`src/rtl/pump_ctrl_pkg.sv`:
```
// Shared definitions for the tank pump controllers: state encoding,
// sensor bit positions and pump indices.
package pump_ctrl_pkg;

  typedef enum logic [2:0] {
    IDLE       = 3'b000,
    RUN_LEAD   = 3'b001,
    RUN_BOTH   = 3'b010,
    SENSOR_ERR = 3'b100
  } state_t;

  localparam int unsigned I_BIT = 0;
  localparam int unsigned S_BIT = 1;

  localparam int unsigned B1 = 0;
  localparam int unsigned B2 = 1;

  // One-hot pump enable for the selected pump
  function automatic logic [1:0] pump_mask(input logic idx);
    logic [1:0] m;
    m      = '0;
    m[idx] = 1'b1;
    return m;
  endfunction

endpackage

```
`src/rtl/pump_scheduler_if.sv`:
```
// Sensor, fault and pump-driver signals between the plant side and the scheduler.
interface pump_scheduler_if;
  logic       tick;
  logic [1:0] level_sensors;
  logic [1:0] pump_fault;
  logic [1:0] pumps;
  logic       lead;
  logic [2:0] current_state;
  logic       alarm;

  modport master (
    output tick, level_sensors, pump_fault,
    input  pumps, lead, current_state, alarm
  );

  modport slave (
    input  tick, level_sensors, pump_fault,
    output pumps, lead, current_state, alarm
  );
endinterface

```
`src/rtl/tick_counter.sv`:
```
// Saturating timebase-tick counter with synchronous clear and async reset.
module tick_counter #(
  parameter int unsigned CNT_W = 4
) (
  input  logic             clock,
  input  logic             reset,
  input  logic             clear,
  input  logic             tick,
  output logic [CNT_W-1:0] cnt
);

  localparam logic [CNT_W-1:0] CNT_MAX = '1;

  // Clear has priority so a tick coinciding with a state change is dropped
  always_ff @(posedge clock or posedge reset) begin
    if (reset) begin
      cnt <= '0;
    end else if (clear) begin
      cnt <= '0;
    end else if (tick && (cnt != CNT_MAX)) begin
      cnt <= cnt + CNT_W'(1);
    end
  end

endmodule

```
`src/rtl/pump_scheduler.sv`:
```
// Lead/lag pump sequencer with staggered start, minimum off time,
// fault masking and sensor-inconsistency handling.
module pump_scheduler
  import pump_ctrl_pkg::*;
#(
  parameter int unsigned MIN_OFF_TICKS = 4,
  parameter int unsigned STAGGER_TICKS = 2,
  parameter int unsigned CNT_W         = 4
) (
  input logic              clock,
  input logic              reset,
  pump_scheduler_if.slave  bus
);

  state_t           state, state_nx;
  logic             lead_q, lead_nx;
  logic [1:0]       pumps_q, pumps_c;
  logic             alarm_q, alarm_c;
  logic [1:0]       avail;
  logic             eff, lag;
  logic             sens_i, sens_s;
  logic             clear;
  logic [CNT_W-1:0] cnt;

  assign avail  = ~bus.pump_fault;
  assign eff    = avail[lead_q] ? lead_q : ~lead_q;
  assign lag    = ~eff;
  assign sens_i = bus.level_sensors[I_BIT];
  assign sens_s = bus.level_sensors[S_BIT];
  assign clear  = (state_nx != state);

  tick_counter #(.CNT_W(CNT_W)) u_tick_counter (
    .clock (clock),
    .reset (reset),
    .clear (clear),
    .tick  (bus.tick),
    .cnt   (cnt)
  );

  // Next state and lead, priority order: sensor error, double fault, completed fill
  always_comb begin
    state_nx = state;
    lead_nx  = lead_q;
    if (bus.level_sensors == 2'b10) begin
      state_nx = SENSOR_ERR;
    end else if (bus.pump_fault == 2'b11) begin
      state_nx = IDLE;
    end else if (((state == RUN_LEAD) || (state == RUN_BOTH)) && sens_s) begin
      state_nx = IDLE;
      lead_nx  = ~lead_q;
    end else begin
      case (state)
        IDLE: begin
          if (!sens_i && (cnt >= CNT_W'(MIN_OFF_TICKS))) state_nx = RUN_LEAD;
        end
        RUN_LEAD: begin
          if (!sens_i && (cnt >= CNT_W'(STAGGER_TICKS)) && avail[lag]) state_nx = RUN_BOTH;
        end
        RUN_BOTH: begin
          if (sens_i || (bus.pump_fault != 2'b00)) state_nx = RUN_LEAD;
        end
        SENSOR_ERR: state_nx = IDLE;
        default:    state_nx = IDLE;
      endcase
    end
  end

  // Output decode from the next state; faulted pumps are always masked off
  always_comb begin
    pumps_c = '0;
    case (state_nx)
      RUN_LEAD: pumps_c = pump_mask(eff) & avail;
      RUN_BOTH: pumps_c = avail;
      default:  pumps_c = '0;
    endcase
    alarm_c = (state_nx == SENSOR_ERR) || (bus.pump_fault == 2'b11);
  end

  always_ff @(posedge clock or posedge reset) begin
    if (reset) begin
      state   <= IDLE;
      lead_q  <= 1'(B1);
      pumps_q <= '0;
      alarm_q <= 1'b0;
    end else begin
      state   <= state_nx;
      lead_q  <= lead_nx;
      pumps_q <= pumps_c;
      alarm_q <= alarm_c;
    end
  end

  assign bus.pumps         = pumps_q;
  assign bus.lead          = lead_q;
  assign bus.current_state = state;
  assign bus.alarm         = alarm_q;

endmodule

```
`src/flat_wrapper.sv`:
```
// flat-port wrapper written by rule: the top's interface ports become plain ports
module pump_scheduler_flat import pump_ctrl_pkg::*;
#(
  parameter int unsigned MIN_OFF_TICKS = 4,
  parameter int unsigned STAGGER_TICKS = 2,
  parameter int unsigned CNT_W         = 4
)
  (clock, reset, bus_tick, bus_level_sensors, bus_pump_fault, bus_pumps, bus_lead, bus_current_state, bus_alarm);
  pump_scheduler_if bus_i ();
  input logic clock;
  input logic reset;
  input wire logic [$bits(bus_i.tick)-1:0] bus_tick;
  input wire logic [$bits(bus_i.level_sensors)-1:0] bus_level_sensors;
  input wire logic [$bits(bus_i.pump_fault)-1:0] bus_pump_fault;
  output wire logic [$bits(bus_i.pumps)-1:0] bus_pumps;
  output wire logic [$bits(bus_i.lead)-1:0] bus_lead;
  output wire logic [$bits(bus_i.current_state)-1:0] bus_current_state;
  output wire logic [$bits(bus_i.alarm)-1:0] bus_alarm;
  assign bus_i.tick = bus_tick;
  assign bus_i.level_sensors = bus_level_sensors;
  assign bus_i.pump_fault = bus_pump_fault;
  assign bus_pumps = bus_i.pumps;
  assign bus_lead = bus_i.lead;
  assign bus_current_state = bus_i.current_state;
  assign bus_alarm = bus_i.alarm;
  pump_scheduler #(.MIN_OFF_TICKS(MIN_OFF_TICKS), .STAGGER_TICKS(STAGGER_TICKS), .CNT_W(CNT_W)) u_core (.clock(clock), .reset(reset), .bus(bus_i));
endmodule
```
`config.mk`:
```
export PLATFORM = asap7
export DESIGN_NAME = pump_scheduler_flat
export DESIGN_NICKNAME = d
export VERILOG_FILES = /design/src/rtl/pump_ctrl_pkg.sv /design/src/rtl/pump_scheduler_if.sv /design/src/rtl/tick_counter.sv /design/src/rtl/pump_scheduler.sv /design/src/flat_wrapper.sv
export SDC_FILE = /design/constraint.sdc
export NUM_CORES = 1
export LEC_CHECK = 0
export ABC_AREA = 1
export BUFFER_PORTS_ARGS = -buffer_cell BUFx2_ASAP7_75t_R
export CORE_UTILIZATION = 50
export CORNER = BC
export DETAILED_ROUTE_END_ITERATION = 6
export GPL_TIMING_DRIVEN = 0
export PLACE_DENSITY = 0.73
export REMOVE_ABC_BUFFERS = 1
export SYNTH_ARGS = -nofsm -noshare
export SYNTH_HDL_FRONTEND = slang
export SYNTH_HIERARCHICAL = 1
export SYNTH_MINIMUM_KEEP_SIZE = 0
export SYNTH_SLANG_ARGS = --single-unit
```
`constraint.sdc`:
```
# times in ps, capacitances in fF
create_clock -name clock -period 530 [get_ports clock]
set_clock_uncertainty 5 [all_clocks]
set_input_delay 53 -clock clock [delete_from_list [all_inputs] [get_ports clock]]
set_output_delay 53 -clock clock [all_outputs]
set_load 2 [all_outputs]
```
==> results.py, run 1 <==
metrics = {
    "clock_network": {
        "htree_levels": 1,
        "cts_tree": "built",
        "clkLatencyLatePin_ps": 29,
        "cts_buffer_depth": 2,
        "cts-root-buf": "BUFx2",
        "numCtsBuffers": 3,
        "hold_buffers": 0,
        "clk_pin_slew_worst_paths_ps": 16,
        "cts_resized": 0,
        "clock-sinks": 11,
        "post-cts-setup-buffers": 0,
    },
    "cells_and_area": {
        "num_antenna_cells": 0,
        "fillCellCount": 145,
        "final_nets": 126,
        "area.growth.synth_to_final_pct": 17.07,
        "layout-drive-gt1-share_pct": 33.90,
    },
    "synthesis": {
        "ys_ff_latch": 11,
        "yosys.area.top_type": "DFFASRHQNx1",
        "async_reset_ff_share_pct": 100.0,
        "syn_avg_cell_area_um2": 0.1317,
        "synth_area_um2": 12.64,
        "synth_most_common_cell": "INVx1",
        "synthCells": 96,
        "yosysUniqueCellTypes": 22,
        "synth_commonest_cells": "15 x INVx1, 11 x DFFASRHQNx1, 11 x OAI21x1, 10 x NOR2x1",
        "ys.flop_type": "DFFASRHQNx1",
        "ys_warn_count": 34,
        "yosysTopAreaCellShare_pct": 32.99,
        "yosysSeqAreaShare_pct": 32.99,
        "synthTopCellsByArea": "DFFASRHQNx1 33%, OAI21x1 10%, NAND2x2 6.9%",
    },
    "drt": {
        "wl_m3_um": 103,
        "drt-total-wl_um": 193,
        "drt_iter0_drc": 10,
        "wl_m4_um": 13,
        "via_per_inst": 5.110,
        "wl_m2_um": 70,
        "top_layer": "M5",
        "dr.pass1.iters": 2,
        "drcViolationCount": 0,
        "via_count": 787,
        "drt-wirelength-per-cell_um": 1.253,
        "ant_nets": 0,
    },
    "floorplanning": {
        "dieHeight_um": 7.028,
        "die_w_um": 7.028,
        "pin_count": 14,
        "die_area_um2": 49.39,
        "row_count": 18,
        "coreArea_um2": 24.14,
        "start_util_pct": 52.36,
    },
    "critical_path": {
        "cp-start-kind": "flip-flop",
        "timing.rr.end": "u_core/u_tick_counter/cnt[2]",
        "crit_fanout": 6,
        "timing.rr.start": "u_core/bus.current_state[2]",
        "end_kind": "flip-flop",
        "crit_type": "reg2reg",
        "endpoint": "u_core/u_tick_counter/cnt[2]",
        "ff2ff_path_depth": 10,
        "arrival_ps": 260,
        "crit_path_start": "u_core/bus.current_state[2]",
        "cp_data_required_time_ps": 541,
        "rrSetupSlack_ps": 282,
    },
    "worst_hold_path": {
        "hold_path.class": "in2async",
    },
    "run_status": {
        "status": "complete, no violations",
    },
    "timing": {
        "timing.final.crit_share_pct": 46.88,
        "fmax_mhz": 4024,
        "hold_violations": 0,
        "max-slew-margin-rel_pct": 77.63,
        "hold-worst-slack_ps": 19.07,
        "worstMarginPinSlew_ps": 71.58,
        "setup_violations": 0,
        "post-route-min-period_ps": 248.5,
        "drv_slew": 0,
        "setup_tns_ps": 0,
        "rsz0062_at_grt": "false",
    },
    "grt": {
        "overflow": 0,
        "grt_pass1_vias": 835,
        "grt_max_degree": 8,
        "track_usage_pct": 5.516,
        "grt_pass1_wl_um": 353,
    },
    "pwr": {
        "p_leak_nw": 6.854,
        "power.density_nw_per_um2": 9520,
        "worst_ir_drop_vdd_mv": 2.747,
    },
    "place": {
        "gp_congestion": 0.4747,
        "port_buffers": 13,
        "dp.final_hpwl_um": 169.6,
    },
    "run": {
        "drv_cap": 0,
    },
}
==> layer usage <==
layer | vias to the layer above | track usage [%]
M3 | 32 | 11.75
M6 | 0 | 0
M4 | 8 | 2.022
M1 | 322 | -
M5 | 0 | 1.809
M7 | - | 0
M2 | 425 | 11.25
==> state kept, by name, summed over array words and instances (netlist names) <==
| signal | cells |
|---|---|
| u_core/u_tick_counter/cnt | 4 |
| u_core/bus.current_state | 3 |
| u_core/bus.pumps | 2 |
| u_core/bus.alarm | 1 |
| u_core/bus.lead | 1 |
==> how the worst min path moves through the flow <==
stage / startpoint / endpoint / slack (ps) / cells past startpoint
after floorplan: u_core/u_tick_counter/cnt[0] / u_core/u_tick_counter/cnt[0] / 39 / 1
after global placement: u_core/u_tick_counter/cnt[0] / u_core/u_tick_counter/cnt[0] / 40 / 1
after detailed placement: u_core/u_tick_counter/cnt[0] / u_core/u_tick_counter/cnt[0] / 41 / 1
after CTS: reset / u_core/u_tick_counter/cnt[0] / 19 / 2
after global routing: reset / u_core/u_tick_counter/cnt[0] / 19 / 2
final: reset / u_core/u_tick_counter/cnt[1] / 19 / 2
==> cell families after synthesis <==
kind of cell	Yosys count	share of synthesized area [%]
AND/OR/NAND/NOR	30	28.26
AO/OA/AOI/OAI	23	21.68
buffers and inverters	28	13.84
flip-flops	11	32.99
XOR/XNOR	2	2.537
other	2	0.6920
==> report_power, final <==
part | internal (W) | total [W] | switching [W]
clock network | 0.0000100 | 0.0000204 | 0.0000104
logic | 0.0000273 | 0.0000740 | 0.0000467
registers | 0.0000351 | 0.0000465 | 0.0000113
==> area by class of cell <==
type                            count  area, um^2  share of cell area, %
Tap cell                           36       1.050                  7.094
Inverter                           24       1.225                  8.276
Timing Repair Buffer               13      0.9477                  6.404
Sequential cell                    11       4.170                  28.18
Tie cell                           11      0.4811                  3.251
Multi-Input combinational cell     55       6.634                  44.83
Clock buffer                        4      0.2916                  1.970
==> critical path: stages, from the launching register on <==
cell and delay (ps):
DFFASRHQNx1 69, NAND2x2 23, NOR2x2 14, OAI21x1 22, NAND2x2 12, INVx3 9, AOI21x1 9, OAI21x1 23
INVx1 19, AND3x1 16, AOI21x1 9
==> stage by stage <==
step | power, W | instances | util, % | instance area [um^2] | setup WS, ps
floorplan | 0.0001095 | 101 | - | 12.51 | 300.0
global placement | 0.0001195 | 150 | 60.08 | 14.51 | 289.2
detailed placement | 0.0001213 | 150 | 60.08 | 14.51 | 284.6
CTS | 0.0001414 | 154 | 61.29 | 14.80 | 282.9
global route | 0.0001465 | 154 | 61.29 | 14.80 | 272.6
finish | 0.0001409 | 154 | 61.29 | 14.80 | 281.5
==> cells in the final DEF, fill, tap and decap left out, drive strengths merged <==
cell type / count
TIEHI: 11
AND2: 1
OA21: 2
NAND3: 3
OAI21: 11
INV: 24
BUF: 17
XOR2: 2
AOI211: 2
NOR3: 2
DFFASRHQN: 11
NAND2: 9
AOI21: 7
AO21: 1
NOR2: 13
AND3: 2
No activity file was read; power rests on OpenSTA's default activity.
==> inputs of run 2 (changes only) <==
- PLACE_DENSITY: 0.73 -> 0.75
- clock period: 530 -> 210 ps (I/O delays scaled with it)
==> run 2 against run 1 <==
Effect of this change: the run now ends with negative setup slack unresolved; sequential cell count did not move; clock-buffer cell count did not move; setup slack got worse by 290 ps; cell area rose by 13%; power rose to 3.1 times the previous value; critical path depth rose by 1; fmax rose by 16%; critical path type unchanged; largest cell class unchanged.
==> results.py, run 2 (synthesis results as in run 1) <==
metrics = {
    "run_status": {
        "status": "finished with violations",
        "violations": "negative setup slack",
    },
    "run": {
        "drv_cap": 0,
    },
    "drt": {
        "via_count": 839,
        "via_per_inst": 4.964,
        "ant_nets": 0,
        "drcViolationCount": 0,
        "dr.pass1.iters": 2,
        "drt-wirelength-per-cell_um": 1.118,
        "drt_iter0_drc": 6,
        "drt-total-wl_um": 189,
    },
    "pwr": {
        "worst_ir_drop_vdd_mv": 10.66,
        "power.density_nw_per_um2": 26020,
        "p_leak_nw": 9.212,
        "total_power_w": 0.0004341,
    },
    "floorplanning": {
        "coreArea_um2": 24.14,
        "die_area_um2": 49.39,
        "die_w_um": 7.028,
        "dieHeight_um": 7.028,
        "start_util_pct": 52.36,
        "pin_count": 14,
        "row_count": 18,
    },
    "timing": {
        "fmax_mhz": 4677,
        "timing.final.crit_share_pct": 101.8,
        "setup_violations": 2,
        "drv_slew": 0,
        "hold_violations": 0,
        "fin_ws_ps": -3.813,
        "max-slew-margin-rel_pct": 86.78,
        "worstMarginPinSlew_ps": 42.30,
        "post-route-min-period_ps": 213.8,
        "setup_tns_ps": -4.477,
        "rsz0062_at_grt": "true",
    },
    "cells_and_area": {
        "largest_reg_flops": 4,
        "final_cell_mix": "18 x BUFx2, 13 x INVx1, 11 x OAI21x1, 11 x DFFASRHQNx1, 11 x TIEHIx1",
        "fin_util_pct": 69.08,
        "num_antenna_cells": 0,
        "final_common_cell": "BUFx2",
        "regMostFlops": "u_core/u_tick_counter/cnt",
        "area.growth.synth_to_final_pct": 31.95,
        "layout-drive-gt1-share_pct": 45.11,
        "final_nets": 141,
    },
    "critical_path": {
        "cp-start-kind": "flip-flop",
        "crit_type": "reg2reg",
        "end_kind": "flip-flop",
        "rrSetupSlack_ps": -4,
        "slowest_delay_ps": 43,
        "crit_fanout": 5,
        "crit_family": "compound AO/OA/AOI/OAI gates",
        "timing.rr.end": "u_core/u_tick_counter/cnt[2]",
        "path_depth": 11,
        "crit_path_start": "u_core/bus.current_state[2]",
        "ff2ff_path_depth": 11,
        "endpoint": "u_core/u_tick_counter/cnt[2]",
        "path_cells": "BUFx6f -> NAND2x2 -> NOR2x2 -> OAI21x1 -> NAND2x2 -> INVx3 -> AOI21x1 -> OAI21x1 -> INVx2 -> AND3x1 -> AOI21x1",
        "cp_data_required_time_ps": 221,
        "critPathBufInv": 3,
        "cp_slowest_cell": "DFFASRHQNx1",
        "timing.rr.start": "u_core/bus.current_state[2]",
        "arrival_ps": 225,
    },
    "grt": {
        "overflow": 0,
        "grt_max_degree": 8,
        "grt_pass1_vias": 818,
        "grt_pass1_wl_um": 343,
        "track_usage_pct": 5.357,
    },
    "worst_hold_path": {
        "hold_path.class": "in2async",
    },
    "place": {
        "gp_congestion": 0.4875,
        "dp.final_hpwl_um": 151.5,
        "port_buffers": 13,
        "place_ws_ps": -33.30,
    },
    "clock_network": {
        "numCtsBuffers": 3,
        "clkLatencyLatePin_ps": 30,
        "htree_levels": 1,
        "cts_tree": "built",
        "cts_buffer_depth": 2,
        "clk_pin_slew_worst_paths_ps": 17,
        "clock-sinks": 11,
        "cts-root-buf": "BUFx2",
    },
}
[run 2: metrics by stage]
stage	std cells	cell area, um^2	hold slack, ps
finish	169	16.68	4.093
global route	169	16.68	3.908
CTS	166	16.30	3.478
detailed placement	150	14.51	25.84
global placement	150	14.51	25.85
floorplan	101	12.51	11.26
[run 2: where the power goes]
group	internal (W)	switching, W
clock	0.0000511	0.0000283
sequential	0.0000886	0.0000179
combinational	0.000106	0.000142
total	0.000246	0.000188
[run 2: final cells by class]
cell class / instances / area (um^2)
inverters: 24 / 1.254
tie cells: 11 / 0.4811
multi-input cells: 55 / 6.809
flip-flops and latches: 11 / 4.170
fillers: 150 / 7.465
well taps: 36 / 1.050
clock buffers: 4 / 0.4520
repair buffers: 28 / 2.464
[run 2: metal layers]
metal  track usage [%]  share of wire, %  vias to the layer above  routed length (um)
M1                   -                 -                      352                   -
M2               11.81                40                      444                  75
M3               10.02                49                       31                  93
M4               1.769               5.8                       12                  11
M5               2.842               4.8                        0                   9
M6                   0                 0                        0                   0
M7                   0                 0                        -                   0
[run 2: timing repair]
action,4_1_cts,5_1_grt
setup endpoints to repair,4,3
setup buffers,10,3
resized for setup,4,1
pin swaps,7,6
hold buffers,2,0
hold endpoints to repair,11,0
[run 2: worst min path at each step]
stage                                   endpoint  slack, ps  cells after the start
global placement             u_core/bus.pumps[0]         26                      2
floorplan           u_core/u_tick_counter/cnt[0]         11                      1
CTS                  u_core/bus.current_state[2]          3                      4
detailed placement   u_core/bus.current_state[0]         26                      2
global route                    u_core/bus.alarm          4                      3
finish               u_core/bus.current_state[0]          4                      3
[run 2: worst min-delay path: cells and delay by family]
| kind | cells | cell delay (ps) |
|---|---|---|
| buffers and inverters | 3 | 42 |
==> inputs of run 3 (changes only) <==
- clock period: 210 -> 170 ps (I/O delays scaled with it)
==> run 3 against run 2 <==
Effect of this change: the flow still finishes with violations (negative setup slack); critical endpoint unchanged; sequential power increased by 22%; wire length rose by 3.7%; power grew 29%; die area unchanged; via count increased by 3.2%; largest power group unchanged; critical path depth stayed put; register-to-register slack lost 39 ps.
==> results.py, run 3 (synthesis results as in run 1) <==
metrics = {
    "clock_network": {
        "clk_pin_slew_worst_paths_ps": 17,
        "clkLatencyLatePin_ps": 30,
        "cts_tree": "built",
        "numCtsBuffers": 3,
        "cts_buffer_depth": 2,
        "htree_levels": 1,
        "cts-root-buf": "BUFx2",
        "clock-sinks": 11,
    },
    "timing": {
        "max-slew-margin-rel_pct": 86.51,
        "post-route-min-period_ps": 212.5,
        "worstMarginPinSlew_ps": 43.16,
        "hold_violations": 0,
        "drv_slew": 0,
        "setup_violations": 7,
        "setup_tns_ps": -152.5,
        "fin_ws_ps": -42.47,
        "timing.final.crit_share_pct": 125.0,
        "hold-worst-slack_ps": 0.5738,
        "fmax_mhz": 4706,
        "rsz0062_at_grt": "true",
    },
    "pwr": {
        "sw_frac_of_total_pct": 42.39,
        "p_clk_share_pct": 17.4,
        "comb_power_share_pct": 59.2,
        "power_switching_w": 0.0002382,
        "p_int_w": 0.0003237,
        "seqPwrFrac_pct": 23.4,
        "worst_ir_drop_vdd_mv": 13.41,
        "power.density_nw_per_um2": 32450,
        "p_leak_nw": 9.868,
    },
    "cells_and_area": {
        "final_nets": 148,
        "final_cell_mix": "20 x BUFx2, 14 x BUFx3, 13 x INVx1",
        "fin_util_pct": 71.74,
        "largest_reg_flops": 4,
        "fillCellCount": 142,
        "layout-drive-gt1-share_pct": 48.57,
        "area.growth.synth_to_final_pct": 37.02,
        "regMostFlops": "u_core/u_tick_counter/cnt",
        "final_cell_area_um2": 17.32,
        "num_antenna_cells": 0,
        "stdcell_count": 176,
        "final_common_cell": "BUFx2",
    },
    "drt": {
        "via_per_inst": 4.920,
        "drt_iter0_drc": 8,
        "drt-wirelength-per-cell_um": 1.114,
        "wl_m4_um": 12,
        "wl_m3_um": 97,
        "dr.pass1.iters": 2,
        "via_count": 866,
        "drcViolationCount": 0,
        "drt-total-wl_um": 196,
        "ant_nets": 0,
        "wl_m2_um": 78,
    },
    "floorplanning": {
        "coreArea_um2": 24.14,
        "pin_count": 14,
        "die_w_um": 7.028,
        "row_count": 18,
        "start_util_pct": 52.36,
        "die_area_um2": 49.39,
        "dieHeight_um": 7.028,
    },
    "place": {
        "gp_congestion": 0.4875,
        "dpl_cell_area_um2": 14.51,
        "dp.final_hpwl_um": 151.5,
        "post-place-cells": 150,
        "port_buffers": 13,
    },
    "grt": {
        "grt_max_degree": 8,
        "track_usage_pct": 5.548,
        "overflow": 0,
        "grt_pass1_wl_um": 358,
        "grt_pass1_vias": 858,
    },
    "critical_path": {
        "cp-start-kind": "flip-flop",
        "rrSetupSlack_ps": -42,
        "ff2ff_path_depth": 11,
        "cp_data_required_time_ps": 181,
        "end_kind": "flip-flop",
        "crit_fanout": 5,
        "arrival_ps": 224,
        "crit_type": "reg2reg",
    },
    "worst_hold_path": {
        "hold_path.class": "in2async",
    },
    "run_status": {
        "violations": "negative setup slack",
        "status": "finished with violations",
    },
    "run": {
        "drv_cap": 0,
    },
}
[run 3: cell count changes in the layout (fill, tap and decap cells not counted)]
cell and delta:
BUFx2 +2, BUFx3 +5, NOR2x1 -1, NOR2x2 +1
[run 3: power groups by stage]
| stage | clock network [W] | registers [W] | logic [W] |
|---|---|---|---|
| final | 0.0000980 | 0.000131 | 0.000333 |
| after global routing | 0.000102 | 0.000133 | 0.000348 |
| after CTS | 0.0000994 | 0.000132 | 0.000309 |
| after detailed placement | 0 | 0.000147 | 0.000230 |
| after global placement | 0 | 0.000146 | 0.000227 |
| after floorplan | 0 | 0.000144 | 0.000198 |
[run 3: critical path, cell delays in order, from the launching register on]
cell and delay, ps:
DFFASRHQNx1 43, BUFx6f 18, NAND2x2 12, NOR2x2 12, OAI21x1 17, NAND2x2 10, INVx3 9, AOI21x1 8
OAI21x1 23, INVx2 13, AND3x1 15, AOI21x1 9
[run 3: layout make-up]
cell class / count / area (um^2) / share of cell area [%]
timing repair buffer: 35 / 3.047 / 17.59
inverter: 24 / 1.254 / 7.239
multi-input combinational: 55 / 6.867 / 39.65
sequential: 11 / 4.170 / 24.07
tap: 36 / 1.050 / 6.061
clock buffer: 4 / 0.4520 / 2.609
tie: 11 / 0.4811 / 2.778
[run 3: worst paths after layout]
| check | from | to |
|---|---|---|
| worst max-delay path | u_core/bus.current_state[2] | u_core/u_tick_counter/cnt[2] |
| worst min register to register | u_core/u_tick_counter/cnt[0] | u_core/u_tick_counter/cnt[0] |
| worst min-delay path | reset | u_core/bus.current_state[0] |
| min in group clock | bus_pump_fault[0] | u_core/bus.alarm |
| worst max register to register | u_core/bus.current_state[2] | u_core/u_tick_counter/cnt[2] |
| max in group asynchronous | reset | u_core/u_tick_counter/cnt[3] |
[run 3: layer usage]
layer / global-route usage (%) / share of wire [%]
M6: 0 / 0
M4: 1.769 / 6.1
M5: 2.670 / 4.1
M7: 0 / 0
M2: 12.20 / 40
M3: 10.66 / 49
[run 3: through the flow]
| stage | power [W] | worst slack (ps) |
|---|---|---|
| after floorplan | 0.0003415 | -59.96 |
| after global placement | 0.0003723 | -70.50 |
| after detailed placement | 0.0003767 | -73.30 |
| after CTS | 0.0005399 | -44.22 |
| after global routing | 0.0005831 | -49.22 |
| final | 0.0005620 | -42.47 |
[run 3: repair_timing]
action                                 4_1_cts  5_1_grt
resized for setup                            4        2
setup endpoints to repair                    8        8
setup buffers                               14        5
hold buffers                                 4        0
endpoints found under the hold margin       12        0
pin swaps                                   11       10
